[src/rtl/mrio_serial.sv]
// Memory-mapped 8N1 serial transmitter with a byte FIFO, data register at BASE, status at BASE+1.
// Define MRIO_SERIAL_PARITY_EN to insert an even-parity bit between the data bits and the stop bit.
module mrio_serial #(
    parameter logic [15:0] BASE   = 16'hFF00,
    parameter int          CLKDIV = 16,
    parameter int          DEPTH  = 4
) (
    input  logic        CLK,
    input  logic        RST,
    input  logic [15:0] ADDR,
    input  logic [15:0] D_IN,
    input  logic        STO,
    output logic [15:0] D_OUT,
    output logic        TX,
    output logic        BUSY
);

    localparam int              PW        = $clog2(DEPTH);
    localparam logic [15:0]     STAT_ADDR = BASE + 16'd1;
    localparam logic [15:0]     BAUD_LOAD = 16'(CLKDIV - 1);
    localparam logic [PW:0]     CNT_FULL  = (PW + 1)'(DEPTH);
    localparam logic [PW:0]     CNT_ONE   = (PW + 1)'(1);
    localparam logic [PW-1:0]   PTR_ONE   = PW'(1);

`ifdef MRIO_SERIAL_PARITY_EN
    typedef enum logic [2:0] {
        ST_IDLE   = 3'd0,
        ST_START  = 3'd1,
        ST_DATA   = 3'd2,
        ST_PARITY = 3'd3,
        ST_STOP   = 3'd4
    } state_t;
`else
    typedef enum logic [2:0] {
        ST_IDLE  = 3'd0,
        ST_START = 3'd1,
        ST_DATA  = 3'd2,
        ST_STOP  = 3'd4
    } state_t;
`endif

    state_t          state_r;
    logic [15:0]     baud_r;
    logic [2:0]      bit_cnt_r;
    logic [7:0]      shift_r;
    logic            tx_r;
    logic [7:0]      mem_r [DEPTH];
    logic [PW-1:0]   wr_ptr_r;
    logic [PW-1:0]   rd_ptr_r;
    logic [PW:0]     count_r;
    logic            ovf_r;
`ifdef MRIO_SERIAL_PARITY_EN
    logic            par_r;
`endif

    logic            wr_data_s;
    logic            wr_stat_s;
    logic            full_s;
    logic            empty_s;
    logic            push_s;
    logic            pop_s;
    logic            bit_end_s;
    logic            busy_s;
    logic [15:0]     count_ext_s;
    logic [2:0]      cnt_sat_s;
    logic [7:0]      head_s;
    logic            unused_s;

    assign wr_data_s   = STO && (ADDR == BASE);
    assign wr_stat_s   = STO && (ADDR == STAT_ADDR);
    assign full_s      = (count_r == CNT_FULL);
    assign empty_s     = (count_r == '0);
    assign push_s      = wr_data_s && !full_s;
    assign bit_end_s   = (baud_r == 16'd0);
    // A pop happens when idle, or exactly at the end of a stop bit, so frames run back to back.
    assign pop_s       = !empty_s && ((state_r == ST_IDLE) || ((state_r == ST_STOP) && bit_end_s));
    assign busy_s      = (state_r != ST_IDLE) || !empty_s;
    assign count_ext_s = 16'(count_r);
    assign head_s      = mem_r[rd_ptr_r];
    assign unused_s    = ^D_IN[15:8];
    assign TX          = tx_r;
    assign BUSY        = busy_s;

    // Status register readback; every other address reads as zero.
    always_comb begin
        cnt_sat_s = (count_ext_s > 16'd7) ? 3'd7 : count_ext_s[2:0];
        if (ADDR == STAT_ADDR) begin
            D_OUT = {8'h00, 1'b0, cnt_sat_s, ovf_r, busy_s, empty_s, full_s};
        end else begin
            D_OUT = 16'h0000;
        end
    end

    // FIFO storage, pointers, occupancy and the sticky overflow flag.
    always_ff @(posedge CLK or negedge RST) begin
        if (!RST) begin
            for (int i = 0; i < DEPTH; i++) begin
                mem_r[i] <= 8'h00;
            end
            wr_ptr_r <= '0;
            rd_ptr_r <= '0;
            count_r  <= '0;
            ovf_r    <= 1'b0;
        end else begin
            if (push_s) begin
                mem_r[wr_ptr_r] <= D_IN[7:0];
                wr_ptr_r        <= wr_ptr_r + PTR_ONE;
            end
            if (pop_s) begin
                rd_ptr_r <= rd_ptr_r + PTR_ONE;
            end
            case ({push_s, pop_s})
                2'b10:   count_r <= count_r + CNT_ONE;
                2'b01:   count_r <= count_r - CNT_ONE;
                default: count_r <= count_r;
            endcase
            // Fullness is judged before the edge, so a coinciding pop does not rescue the write.
            if (wr_data_s && full_s) begin
                ovf_r <= 1'b1;
            end else if (wr_stat_s && D_IN[3]) begin
                ovf_r <= 1'b0;
            end else begin
                ovf_r <= ovf_r;
            end
        end
    end

    // Transmit sequencer: start bit, eight data bits LSB first, optional parity, stop bit.
    always_ff @(posedge CLK or negedge RST) begin
        if (!RST) begin
            state_r   <= ST_IDLE;
            baud_r    <= 16'd0;
            bit_cnt_r <= 3'd0;
            shift_r   <= 8'h00;
            tx_r      <= 1'b1;
`ifdef MRIO_SERIAL_PARITY_EN
            par_r     <= 1'b0;
`endif
        end else begin
            case (state_r)
                ST_IDLE: begin
                    if (pop_s) begin
                        state_r   <= ST_START;
                        shift_r   <= head_s;
                        baud_r    <= BAUD_LOAD;
                        bit_cnt_r <= 3'd0;
                        tx_r      <= 1'b0;
`ifdef MRIO_SERIAL_PARITY_EN
                        par_r     <= ^head_s;
`endif
                    end
                end
                ST_START: begin
                    if (bit_end_s) begin
                        state_r <= ST_DATA;
                        tx_r    <= shift_r[0];
                        shift_r <= {1'b0, shift_r[7:1]};
                        baud_r  <= BAUD_LOAD;
                    end else begin
                        baud_r <= baud_r - 16'd1;
                    end
                end
                ST_DATA: begin
                    if (bit_end_s) begin
                        baud_r <= BAUD_LOAD;
                        if (bit_cnt_r == 3'd7) begin
`ifdef MRIO_SERIAL_PARITY_EN
                            state_r <= ST_PARITY;
                            tx_r    <= par_r;
`else
                            state_r <= ST_STOP;
                            tx_r    <= 1'b1;
`endif
                        end else begin
                            bit_cnt_r <= bit_cnt_r + 3'd1;
                            tx_r      <= shift_r[0];
                            shift_r   <= {1'b0, shift_r[7:1]};
                        end
                    end else begin
                        baud_r <= baud_r - 16'd1;
                    end
                end
`ifdef MRIO_SERIAL_PARITY_EN
                ST_PARITY: begin
                    if (bit_end_s) begin
                        state_r <= ST_STOP;
                        tx_r    <= 1'b1;
                        baud_r  <= BAUD_LOAD;
                    end else begin
                        baud_r <= baud_r - 16'd1;
                    end
                end
`endif
                ST_STOP: begin
                    if (bit_end_s && pop_s) begin
                        state_r   <= ST_START;
                        shift_r   <= head_s;
                        baud_r    <= BAUD_LOAD;
                        bit_cnt_r <= 3'd0;
                        tx_r      <= 1'b0;
`ifdef MRIO_SERIAL_PARITY_EN
                        par_r     <= ^head_s;
`endif
                    end else if (bit_end_s) begin
                        state_r <= ST_IDLE;
                        tx_r    <= 1'b1;
                        baud_r  <= 16'd0;
                    end else begin
                        baud_r <= baud_r - 16'd1;
                    end
                end
                default: begin
                    state_r <= ST_IDLE;
                    tx_r    <= 1'b1;
                    baud_r  <= 16'd0;
                end
            endcase
        end
    end

endmodule

[config.mk]
export PLATFORM = asap7
export DESIGN_NAME = mrio_serial
export DESIGN_NICKNAME = d
export VERILOG_FILES = /design/src/rtl/mrio_serial.sv
export SDC_FILE = /design/constraint.sdc
export NUM_CORES = 1
export LEC_CHECK = 0
export BUFFER_PORTS_ARGS = -buffer_cell BUFx3_ASAP7_75t_R
export CAP_MARGIN = 0
export CELL_PAD_IN_SITES_DETAIL_PLACEMENT = 0
export CELL_PAD_IN_SITES_GLOBAL_PLACEMENT = 1
export CORE_UTILIZATION = 52
export CORNER = BC
export DETAILED_ROUTE_END_ITERATION = 12
export PLACE_DENSITY_LB_ADDON = 0.2
export SLEW_MARGIN = 20
export SYNTH_ARGS = -nofsm -noshare
export SYNTH_HDL_FRONTEND = slang
export SYNTH_SLANG_ARGS = --single-unit
[constraint.sdc]
# times in ps, capacitances in fF
create_clock -name CLK -period 390 [get_ports CLK]
set_clock_uncertainty 20 [all_clocks]
set_input_delay 39 -clock CLK [delete_from_list [all_inputs] [get_ports CLK]]
set_output_delay 39 -clock CLK [all_outputs]
set_load 3 [all_outputs]
Yosys cells after proc, flatten, opt, wreduce, memory -nomap -nowiden
Cells that the tools add are included. Widths: inputs -> output; s select.

Input port bits: 35. Output and inout port bits: 18. Word-level logic and storage cells: 108. Register bits: 71.

Magnitude comparators: 4. Bitwise logic cells: 2. Add/sub/neg operators: 6. Mux-type cells: 41. Equal/unequal tests: 16. Reductions and logical operators: 26.

Operators with widths (number): $mux 16 (4); $mux 8 (8); $pmux 16 s3 (1); $mux 3 (11); $bwmux 32 (1); $eq 16x16->1 const B (2); $pmux 8 s4 (1); $bmux 8 s2 (1); $demux 8 s2 (1); $logic_not 16->1 (1); $sub 16x1->16 const B (1); $pmux 3 s4 (1); $ne 2x2->1 const B (5); $reduce_and 5->1 (2); $eq 3x3->1 const B (3); $logic_and 1x1->1 (9); $pmux 3 s3 (1); $mux 1 (8); $mux 7 (1); $add 3x1->3 const B (2); $ge 3x3->1 const B (2); $logic_not 3->1 (2); $not 2->3 (2); $pmux 3 s2 (1); 19 further kinds (24).

Longest topological paths before layout
Gate-level depths: netlist (run 1).

Depth after elaboration: 7. Gate-level depth with buffers: 10. Depth with buffers taken out: 7.

Least setup slack after synthesis (run 1)
OpenSTA, ideal clock, no wires.

Kind: flip-flop to flip-flop. From: register baud_r[1]. To: register count_r[1]. Clock period less this slack: 235.5 ps. Data required time: 355.3 ps. Slack: 154.5 ps. Data arrival time: 200.9 ps. Path buffers: 0. Cell stages (with the launch flop): 7. Cells stage by stage: DFFASRHQNx1 -> AND4x2 -> AND4x2 -> OAI21x1 -> OR3x1 -> OA21x2 -> XOR2x2.

Longest elaborated chain between the ends: 6. Elaborated cells between the ends (all ways): 8. Classes of those cells: eq/ne (2); mux (1); reduce/logical (5).

RTL lines: start, declared (RTL line 43) `logic [15:0] baud_r;`; start signal, assigned (RTL line 160) `baud_r <= baud_r - 16'd1;`; start signal, assigned (RTL line 180) `baud_r <= baud_r - 16'd1;`; start signal, assigned (RTL line 209) `baud_r <= baud_r - 16'd1;`; $logic_not 16->1 (*) (RTL line 74) `assign bit_end_s = (baud_r == 16'd0);`; $logic_and 1x1->1 (*) (RTL line 76) `assign pop_s = !empty_s && ((state_r == ST_IDLE) || ((state_r == ST_STOP) && bit_end_s));`; $logic_or 1x1->1 (*) (RTL line 76); $logic_and 1x1->1 (*) (RTL line 76); $eq 2x1->1 or $eq 2x2->1 (tied branches) (RTL line 112) `case ({push_s, pop_s})`; $pmux 3 s2 or $reduce_bool 2->1 (tied branches); end signal, assigned (RTL line 113) `2'b10: count_r <= count_r + CNT_ONE;`; end signal, assigned (RTL line 114) `2'b01: count_r <= count_r - CNT_ONE;`; end signal, assigned (RTL line 115) `default: count_r <= count_r;`; end, declared (RTL line 50) `logic [PW:0] count_r;`.

Every way passes the cells marked *; elsewhere a longest branch is shown, timed or not. A chain may end at the register's enable or synchronous reset.

Worst setup path after layout (run 1)
From: register state_r[2]. To: output D_OUT[2].

Longest elaborated chain between the ends: 3.

RTL lines: start, declared (RTL line 42) `state_t state_r;`; start signal, assigned (RTL line 131) `state_r <= ST_IDLE;`; start signal, assigned (RTL line 143) `state_r <= ST_START;`; start signal, assigned (RTL line 155) `state_r <= ST_DATA;`; $reduce_bool 3->1 (RTL line 77) `assign busy_s = (state_r != ST_IDLE) || !empty_s;`; $logic_or 1x1->1 (RTL line 77); $mux 7 (RTL line 87) `if (ADDR == STAT_ADDR) begin`; end, declared (RTL line 13) `output logic [15:0] D_OUT,`.

No other way between the ends.

==> reports/summary.txt, run 1 <==
Hold Vio Cnt, Final: 21
die area: 164 um^2
overall die width: 12.8 um
WS Path Type: reg2out
Post-Syn Area: 60.8 um^2
switching component of the power: 117 uW
Pleak: 0.0427 uW
outcome: complete, but fails checks
number of buffers inserted during clock tree synthesis: 9
Resized Gates After CTS: 0
routed length on M2: 386 um
first-pass GRT wire length: 1.69 mm
Starting DRT DRC Count: 117
number of H-tree branching levels: 3
remaining antenna violation count after routing: 0
maximum clock frequency: 3.69 GHz
CTS root buffer: BUFx4_ASAP7_75t_R
All-Layer GR Usage: 7.85%
Antenna Diode Count: 0
Peak VDD IR: 0.00283 V
count of buffer and inverter cells on the critical path: 2
Switching Fraction: 26.6%
Worst Hold Class: in2async
number of max-slew violations in the final report: 0
total stage count of the critical path: 5
time the worst path needs with I/O delays and setup: 271 ps
Vias per Instance: 6.50
nets@finish: 563
critical path data required time: 331 ps
total of fill cells in the finished design: 648
maximum number of pins on one net before global-route repair: 72
half-perimeter wire length after placement: 707 um
Port Buf Inserts: 35
Cells after Synth: 412
Comb power frac: 7.3%
final setup violation count: 0
via count: 3972
residual overflow from global routing: 0
family with the most delay on the worst path: flip-flops
post-synthesis sequential element count: 71
critical path fanouts, max: 10
starting density of the core: 53.8%
Critical Path Start Type: flop
sequential-to-total area share from yosys stat: 44.2%
CP cell instances: AND3x2, AND2x4, INVx5, AND3x1, BUFx3
final-layout setup total negative slack: 0 ps
clock-pin slew of the registers on the worst-case setup and hold paths: 16 ps
R2R depth: 6
cell with the largest stage delay on the worst path: DFFASRHQNx1_ASAP7_75t_R
Int Pwr: 322 uW
category of the worst setup path capture point: primary output
count of warnings emitted by yosys: 1
portion of total power attributed to sequential cells: 47.1%
period utilization: 69.4%
insertion delay to the later sink of the worst-skew pair: 46 ps
routed wire length per instance: 1.65 um
via count of the first global-routing pass: 3789
worst max-slew margin expressed relative to the limit: 39.0%
signal arrival time at the worst endpoint: 212 ps
Pwr per Cell Area: 6290 nW/um^2
Area Overhead vs Synth: 14.5%
setup repair after global routing missed its margin: false
clock tree from TritonCTS: done
placed inst area: 66.5 um^2
transition time at the pin with the least slew margin: 195 ps
share of cells above drive strength 1: 38.8%
final weighted congestion in routability-driven placement: 0.522
wire length on M3: 520 um
async set-reset flop share out of synthesis: 100%
Core Area: 113 um^2
Cell variety after synth: 38
final standard cell area without fillers: 69.7 um^2
Post-Synthesis Mean Instance Area: 0.148 um^2
buffer levels on the longest clock path: 2
failing checks: hold timing
first drt pass iteration count: 3
maximum single-stage delay on the critical path: 72 ps
M4 routed wirelength: 68 um
die extent in y: 12.8 um
routed wire length: 1.01 mm
Clk network pwr share: 45.7%
number of rows in the core area: 39
Post-route DRC: 0
flip-flop cell with the highest count after synthesis: DFFASRHQNx1_ASAP7_75t_R
number of max-cap violations: 0
clock net sink count: 71
worst-case hold slack: -12.2 ps
number of top-level pins: 53
[area by class of cell]
class / instances / area (um^2) / area share [%]
Multi-Input combinational cell: 283 / 29.4 / 42.2
Sequential cell: 71 / 26.9 / 38.6
Timing Repair Buffer: 55 / 4.53 / 6.51
Tie cell: 80 / 3.50 / 5.02
Tap cell: 78 / 2.27 / 3.26
Clock buffer: 14 / 1.65 / 2.36
Inverter: 28 / 1.28 / 1.84
Clock inverter: 2 / 0.146 / 0.209
[kinds of logic (layout without fill, tap and decap cells)]
kind of cell,count (synthesis),in the layout,share of synthesized area (%)
AO/OA/AOI/OAI,122,122,21.0
other,2,80,0.144
XOR/XNOR,15,15,3.98
buffers and inverters,56,99,7.33
flip-flops,71,71,44.2
AND/OR/NAND/NOR,146,146,23.3
[per-layer routing]
metal	share of wire, %	up-vias	global-route usage (%)
M4	6.8	37	2.26
M7	0	-	0
M1	-	1533	-
M3	52	173	16.0
M6	0	0	0
M5	3.2	0	2.41
M2	38	2229	17.8
[worst register-to-register path: stages, from the launching register on]
cell and delay (ps):
DFFASRHQNx1_ASAP7_75t_R 70, XOR2x2_ASAP7_75t_R 42, NAND2x1_ASAP7_75t_R 20, AO21x1_ASAP7_75t_R 29
NAND2x1_ASAP7_75t_R 40, AO21x1_ASAP7_75t_R 22, OA21x2_ASAP7_75t_R 16
[path summary, 6_finish.rpt]
path	startpoint	endpoint	slack, ps
min	RST	baud_r[10]$_DFFE_PN0P_	-12
max in group asynchronous	RST	TX$_DFFE_PN1P_	297
min in group CLK	D_IN[0]	mem_r[0]$_DFFE_PN0P_	12
max	state_r[2]$_DFFE_PN0P_	D_OUT[2]	119
max reg2reg	state_r[1]$_DFFE_PN0P_	state_r[1]$_DFFE_PN0P_	120
min reg2reg	TX$_DFFE_PN1P_	TX$_DFFE_PN1P_	20
[Yosys cell counts (2+ instances only)]
cell type                count  share of area (%)
AND2x2_ASAP7_75t_R          24                3.5
AND2x4_ASAP7_75t_R           3               0.72
AND3x1_ASAP7_75t_R          13                1.9
AND4x1_ASAP7_75t_R           8                1.3
AND4x2_ASAP7_75t_R           4               0.77
AO21x1_ASAP7_75t_R          25                3.6
AO21x2_ASAP7_75t_R           8                1.3
AOI21x1_ASAP7_75t_R         16                3.1
AOI22x1_ASAP7_75t_R          2               0.48
BUFx12f_ASAP7_75t_R          3                1.3
BUFx2_ASAP7_75t_R           14                1.7
BUFx3_ASAP7_75t_R            3               0.43
BUFx4f_ASAP7_75t_R           2               0.38
BUFx6f_ASAP7_75t_R           6                1.4
DFFASRHQNx1_ASAP7_75t_R     71                 44
INVx1_ASAP7_75t_R           27                1.9
NAND2x1_ASAP7_75t_R         46                6.6
NAND3x1_ASAP7_75t_R          3               0.79
NAND3x2_ASAP7_75t_R          2               0.96
NOR2x1_ASAP7_75t_R          18                2.6
OA211x2_ASAP7_75t_R         12                2.3
OA21x2_ASAP7_75t_R          52                8.7
OAI21x1_ASAP7_75t_R          5               0.96
OR2x2_ASAP7_75t_R           13                1.9
OR3x1_ASAP7_75t_R            4               0.58
OR4x1_ASAP7_75t_R            3               0.50
OR5x1_ASAP7_75t_R            2               0.38
XNOR2x2_ASAP7_75t_R         11                2.9
XOR2x2_ASAP7_75t_R           3               0.79
[power groups by stage]
| stage | registers [uW] | logic, uW | clock network [uW] |
|---|---|---|---|
| global route | 206 | 33.9 | 212 |
| finish | 206 | 31.8 | 200 |
| floorplan | 212 | 13.9 | 0 |
| CTS | 206 | 31.4 | 203 |
| detailed placement | 212 | 27.7 | 0 |
| global placement | 212 | 27.5 | 0 |
[state kept, by name, summed over array words and instances, names as in the netlist]
register   count
TX             1
baud_r        16
bit_cnt_r      3
count_r        3
mem_r         32
ovf_r          1
rd_ptr_r       2
shift_r        8
state_r        3
wr_ptr_r       2
[what timing repair did]
action                                 in CTS  in global routing
setup buffers                               0                  0
endpoints found under the hold margin      33                  1
hold buffers                               18                  1
[per-stage QoR]
| stage | setup slack (ps) | util (%) | instances | total power [uW] | hold slack (ps) |
|---|---|---|---|---|---|
| after global placement | 125 | 58.8 | 576 | 240 | 19.9 |
| after floorplan | 154 | - | 490 | 226 | -6.79 |
| final | 119 | 61.6 | 611 | 438 | -12.2 |
| after global routing | 112 | 61.6 | 611 | 452 | 2.23 |
| after detailed placement | 123 | 58.8 | 576 | 240 | 20.5 |
| after CTS | 119 | 61.5 | 610 | 441 | 0.0604 |
[placed cells by master (no fill, tap or decap), drive strengths merged, types with 12 or more instances in the layout]
cell type  Yosys  routed
NAND2         46      46
NOR2          18      18
AND3          14      14
OA211         12      12
AOI21         16      16
OA21          52      52
AO21          33      33
TIEHI          1      71
BUF           28      69
DFFASRHQN     71      71
INV           28      30
XNOR2         12      12
OR2           13      13
AND4          12      12
AND2          27      27
Power figures use the tool's default switching activity.
==> inputs of run 2 (changes only) <==
Settings changed: CORE_UTILIZATION 52 to 48.
Clock period 390 ps to 270 ps, I/O delays scaled along.
==> run 2 against run 1 <==
Compared with the run above: the run now ends clean; critical path type is now reg2reg; setup slack lost 110 ps; sequential cell count is the same; critical path depth grew 2.
==> reports/summary.txt, run 2 (synthesis results as in run 1) <==
outcome: complete, no violations
first drt pass iteration count: 3 (unchanged)
maximum clock frequency: 3.80 GHz
critical path launch point: count_r[0]$_DFFE_PN0P_
setup repair after global routing missed its margin: false
maximum number of pins on one net before global-route repair: 40 (-44%)
Post-route DRC: 0 (unchanged)
final critical-path setup slack: 6.82 ps (-113 ps)
Starting DRT DRC Count: 53 (-55%)
Resized Gates After CTS: 0 (unchanged)
final-layout setup total negative slack: 0 ps (unchanged)
number of max-cap violations: 0 (unchanged)
number of max-slew violations in the final report: 0 (unchanged)
clock tree from TritonCTS: done
Hold Vio Cnt, Final: 0 (-100%)
final weighted congestion in routability-driven placement: 0.521 (-0.23%)
number of rows in the core area: 41 (+5.1%)
Area Overhead vs Synth: 18.4%
CTS root buffer: BUFx4_ASAP7_75t_R
startpoint of the worst hold path: ADDR[1]
transition time at the pin with the least slew margin: 112 ps (-83.4 ps)
Top Registers: mem_r (32), baud_r (16), shift_r (8)
Vias per Instance: 6.32 (-2.8%)
cell with the largest stage delay on the worst path: DFFASRHQNx1_ASAP7_75t_R
clock net sink count: 71 (unchanged)
remaining antenna violation count after routing: 0 (unchanged)
routed wire length: 1.06 mm (+4.8%)
maximum single-stage delay on the critical path: 59 ps (-13 ps)
buffer levels on the longest clock path: 2 (unchanged)
starting density of the core: 48.9% (-4.8 points)
Port Buf Inserts: 35 (unchanged)
routed wire length per instance: 1.64 um (-0.60%)
category of the worst setup path capture point: flop
register containing the most flip-flops in the final layout: mem_r
residual overflow from global routing: 0 (unchanged)
die area: 176 um^2 (+7.0%)
time the worst path needs with I/O delays and setup: 263 ps
overall die width: 13.3 um (+3.4%)
placement-stage worst setup slack: 19.1 ps (-104 ps)
half-perimeter wire length after placement: 742 um (+4.9%)
All-Layer GR Usage: 7.70% (-0.15 points)
critical path fanouts, max: 16 (+6)
nets@finish: 594 (+5.5%)
Antenna Diode Count: 0 (unchanged)
Worst Hold Class: in2reg
Final Util: 57.9% (-3.6 points)
Pwr per Cell Area: 8500 nW/um^2 (+35%)
first-pass GRT wire length: 1.77 mm (+4.9%)
Pleak: 0.0452 uW (+5.8%)
via count: 4069 (+2.4%)
Peak VDD IR: 0.00407 V (+44%)
insertion delay to the later sink of the worst-skew pair: 47 ps (about the same)
die extent in y: 13.3 um (+3.4%)
flip-flop count of the largest register, all copies and words added: 32 (unchanged)
worst max-slew margin expressed relative to the limit: 65.0% (+26 points)
critical path data required time: 284 ps (-47 ps)
Critical Path Start Type: flop
share of cells above drive strength 1: 42.0% (+3.2 points)
via count of the first global-routing pass: 3954 (+4.4%)
startpoint of the lowest-slack register-to-register path: count_r[0]$_DFFE_PN0P_
WS Path Type: reg2reg
number of buffers inserted during clock tree synthesis: 9 (unchanged)
number of H-tree branching levels: 3 (unchanged)
clock-pin slew of the registers on the worst-case setup and hold paths: 17 ps (about the same)
Core Area: 124 um^2 (+9.9%)
signal arrival time at the worst endpoint: 277 ps (+65 ps)
final setup violation count: 0 (unchanged)
most frequent cells in the layout: DFFASRHQNx1_ASAP7_75t_R (71), TIEHIx1_ASAP7_75t_R (71), OA21x2_ASAP7_75t_R (52), BUFx3_ASAP7_75t_R (47), NAND2x1_ASAP7_75t_R (46)
period utilization: 97.5%
number of top-level pins: 53 (unchanged)
CP cell instances: AND2x4, AO211x2, OR5x1, OR2x2, NAND2x1, OA21x2, BUFx2
-- run 2: changes by cell type in the layout (fill, tap and decap cells not counted), sizes merged --
| cell | change |
|---|---|
| BUF | +28 |
| INV | +1 |
-- run 2: metrics by stage --
step	std cells	power [uW]	cell area [um^2]	hold WS, ps
floorplan	490	326	64.3	-18.8
global placement	589	347	67.5	17.7
detailed placement	589	347	67.5	17.6
CTS	640	614	71.7	0.139
global route	644	630	72.0	2.27
finish	644	612	72.0	3.20
-- run 2: repair_timing --
item / 4_1_cts / 5_1_grt
endpoints found under the hold margin: 65 / 1
setup buffers: 0 / 3
hold buffers: 37 / 1
setup endpoints to repair: 0 / 2
-- run 2: power by group --
group          switching [uW]  internal [uW]  total, uW
Sequential             0.0490            297        297
Combinational            31.0           19.7       50.7
Clock                     138            127        264
-- run 2: cell type report --
type	count	area, um^2
fill	699	52.3
multi-input combinational	283	29.4
sequential	71	26.9
timing repair buffer	86	7.03
tie	80	3.50
tap	82	2.39
clock buffer	11	1.33
inverter	28	1.28
clock inverter	3	0.219
-- run 2: path summary, 6_finish.rpt --
kind,to,slack [ps],cells past startpoint
worst max-delay path,mem_r[18]$_DFFE_PN0P_,7,7
worst min-delay path,wr_ptr_r[1]$_DFFE_PN0P_,3,4
worst max register to register,mem_r[18]$_DFFE_PN0P_,7,7
worst min register to register,TX$_DFFE_PN1P_,21,1
max in group asynchronous,TX$_DFFE_PN1P_,159,5
min in group asynchronous,baud_r[9]$_DFFE_PN0P_,6,5
-- run 2: worst max-delay path, delay by kind of cell, from the launching register on --
kind	cells	cell delay (ps)
compound gates	2	34
flops	1	59
buf+inv	1	13
simple gates	4	118
-- run 2: routing by layer --
metal	vias to the layer above	wire [um]	share of wire [%]	track usage (%)
M1	1594	-	-	-
M2	2260	402	38	17.0
M3	172	540	51	16.1
M4	43	74	7.0	1.87
M5	0	38	3.6	2.84
M6	0	0	0	0
M7	-	0	0	0
==> inputs of run 3 (changes only) <==
Settings changed: CORE_ASPECT_RATIO set to 1.1.
==> run 3 against run 2 <==
Compared with the run above: clock power increased by 20%; final cell count rose by 1.2%; hold slack lost 1.2 ps; non-clock buffer count rose by 2; utilization rose by 0.72 points; routed wire length rose by 1.9%; clock-buffer cell count grew 4; critical endpoint is now mem_r[21]$_DFFE_PN0P_.
==> reports/summary.txt, run 3 (synthesis results as in run 1) <==
maximum clock frequency: 3.78 GHz (-0.41%)
Reg area: 26.9 um^2 (unchanged)
Hold Vio Cnt, Final: 0 (unchanged)
Comb power frac: 7.6% (-0.7 points)
Critical Path Start Type: flop
share of cells above drive strength 1: 42.4% (+0.41 points)
CP cell instances: AND2x4, AO211x2, OR5x1, OR2x2, NAND2x1, OA21x2, BUFx2
residual overflow from global routing: 0 (unchanged)
count of buffer and inverter cells on the critical path: 1 (unchanged)
critical path fanouts, max: 16 (unchanged)
Starting DRT DRC Count: 87 (+64%)
category of the worst setup path capture point: flop
final setup violation count: 0 (unchanged)
Int Pwr: 494 uW (+11%)
Worst Hold Class: in2reg
Resized Gates After CTS: 0 (unchanged)
Peak VDD IR: 0.00462 V (+14%)
family with the most delay on the worst path: simple AND/OR/NAND/NOR gates
CP endpoint: mem_r[21]$_DFFE_PN0P_
critical path launch point: count_r[1]$_DFFE_PN0P_
R2R depth: 7 (unchanged)
insertion delay to the later sink of the worst-skew pair: 47 ps (about the same)
die area: 176 um^2 (about the same)
remaining antenna violation count after routing: 0 (unchanged)
die extent in y: 13.8 um (+4.1%)
multi-input logic area: 29.4 um^2 (unchanged)
total of fill cells in the finished design: 689 (-1.4%)
nets@finish: 596 (+0.34%)
Antenna Diode Count: 0 (unchanged)
number of buffers inserted during clock tree synthesis: 9 (unchanged)
final critical-path setup slack: 5.74 ps (-1.08 ps)
routed wire length per instance: 1.65 um (+0.65%)
maximum single-stage delay on the critical path: 61 ps (about the same)
All-Layer GR Usage: 7.76% (+0.058 points)
first drt pass iteration count: 3 (unchanged)
overall die width: 12.7 um (-4.0%)
clock tree from TritonCTS: done
time the worst path needs with I/O delays and setup: 264 ps (+1.08 ps)
register containing the most flip-flops in the final layout: mem_r
total stage count of the critical path: 7 (unchanged)
setup repair after global routing missed its margin: false
number of H-tree branching levels: 3 (unchanged)
number of top-level pins: 53 (unchanged)
outcome: complete, no violations
starting density of the core: 49.0% (+0.080 points)
flip-flop count of the largest register, all copies and words added: 32 (unchanged)
Pleak: 0.0459 uW (+1.5%)
switching component of the power: 171 uW (+1.5%)
Vias per Instance: 6.38 (+0.98%)
final-layout setup total negative slack: 0 ps (unchanged)
signal arrival time at the worst endpoint: 278 ps (about the same)
routed wire length: 1.08 mm (+1.9%)
Post-route DRC: 0 (unchanged)
Clk network pwr share: 47.6% (+4.5 points)
buffer levels on the longest clock path: 2 (unchanged)
maximum number of pins on one net before global-route repair: 41 (+2.5%)
startpoint of the lowest-slack register-to-register path: count_r[1]$_DFFE_PN0P_
Pwr per Cell Area: 9140 nW/um^2 (+7.5%)
Port Buf Inserts: 35 (unchanged)
number of rows in the core area: 43 (+4.9%)
final weighted congestion in routability-driven placement: 0.536 (+2.9%)
via count of the first global-routing pass: 3971 (+0.43%)
Area Overhead vs Synth: 19.7%
worst max-slew margin expressed relative to the limit: 55.1% (-10 points)
clock-pin slew of the registers on the worst-case setup and hold paths: 17 ps (about the same)
Top Registers: mem_r (32), baud_r (16), shift_r (8)
CTS root buffer: BUFx4_ASAP7_75t_R
transition time at the pin with the least slew margin: 144 ps (+31.9 ps)
period utilization: 97.9% (+0.40 points)
first-pass GRT wire length: 1.79 mm (+0.90%)
placement-stage worst setup slack: 19.4 ps (+0.230 ps)
number of max-slew violations in the final report: 0 (unchanged)
WS Path Type: reg2reg
Core Area: 124 um^2 (-0.16%)
clock net sink count: 71 (unchanged)
setup slack, reg-to-reg: 6 ps (about the same)
critical path data required time: 284 ps (about the same)
portion of total power attributed to sequential cells: 44.7% (-3.9 points)
endpoint of the lowest-slack register-to-register path: mem_r[21]$_DFFE_PN0P_
Switching Fraction: 25.7% (-1.8 points)
most frequent cells in the layout: DFFASRHQNx1_ASAP7_75t_R (71), TIEHIx1_ASAP7_75t_R (71), OA21x2_ASAP7_75t_R (52), BUFx3_ASAP7_75t_R (50), NAND2x1_ASAP7_75t_R (46)
cell with the largest stage delay on the worst path: DFFASRHQNx1_ASAP7_75t_R
worst-case hold slack: 1.99 ps (-1.21 ps)
number of max-cap violations: 0 (unchanged)
via count: 4160 (+2.2%)
half-perimeter wire length after placement: 763 um (+2.7%)
## run 3: worst min-delay path by stage
stage	start	end	slack [ps]	cells past startpoint
final	D_IN[3]	ovf_r$_DFFE_PN0P_	2	5
after CTS	D_IN[3]	ovf_r$_DFFE_PN0P_	0.5	5
after floorplan	RST	TX$_DFFE_PN1P_	-19	0
after global routing	D_IN[3]	ovf_r$_DFFE_PN0P_	0.05	5
after detailed placement	TX$_DFFE_PN1P_	TX$_DFFE_PN1P_	20	1
after global placement	ADDR[0]	ovf_r$_DFFE_PN0P_	20	2
## run 3: worst register-to-register path, stage delays in order (launching register included)
cell and delay, ps:
DFFASRHQNx1_ASAP7_75t_R 61, AND2x4_ASAP7_75t_R 25, AO211x2_ASAP7_75t_R 18, OR5x1_ASAP7_75t_R 38, OR2x2_ASAP7_75t_R 38, NAND2x1_ASAP7_75t_R 22, OA21x2_ASAP7_75t_R 17, BUFx2_ASAP7_75t_R 13
## run 3: what timing repair did
| item | in CTS | in global routing |
|---|---|---|
| endpoints found under the hold margin | 73 | 0 |
| setup buffers | 0 | 5 |
| hold buffers | 37 | 0 |
| setup endpoints to repair | 0 | 3 |
## run 3: final cells by class
| type | count | share of cell area, % |
|---|---|---|
| Tap cell | 86 | 3.44 |
| Sequential cell | 71 | 37.0 |
| Multi-Input combinational cell | 283 | 40.3 |
| Timing Repair Buffer | 88 | 9.91 |
| Inverter | 28 | 1.76 |
| Tie cell | 80 | 4.81 |
| Clock buffer | 15 | 2.64 |
| Clock inverter | 1 | 0.120 |
## run 3: per-layer routing
layer / GRT usage [%] / wire [um]
M2: 17.0 / 408
M3: 16.3 / 560
M6: 0 / 0
M7: 0 / 0
M4: 1.93 / 66
M5: 2.79 / 39
## run 3: per-stage QoR
step                power [uW]  cell area, um^2  util, %  instances
floorplan                  326             64.3        -        490
global placement           347             67.7     54.5        594
detailed placement         347             67.7     54.5        594
CTS                        668             72.4     58.3        647
global route               684             72.8     58.7        652
finish                     665             72.8     58.7        652
## run 3: power by group through the flow
stage	clock network (uW)	logic (uW)	registers [uW]
2_1_floorplan	0	20.1	306
3_3_place_gp	0	40.8	306
3_5_place_dp	0	41.2	306
4_1_cts	320	50.3	298
5_1_grt	333	53.8	297
6_report	317	50.8	298
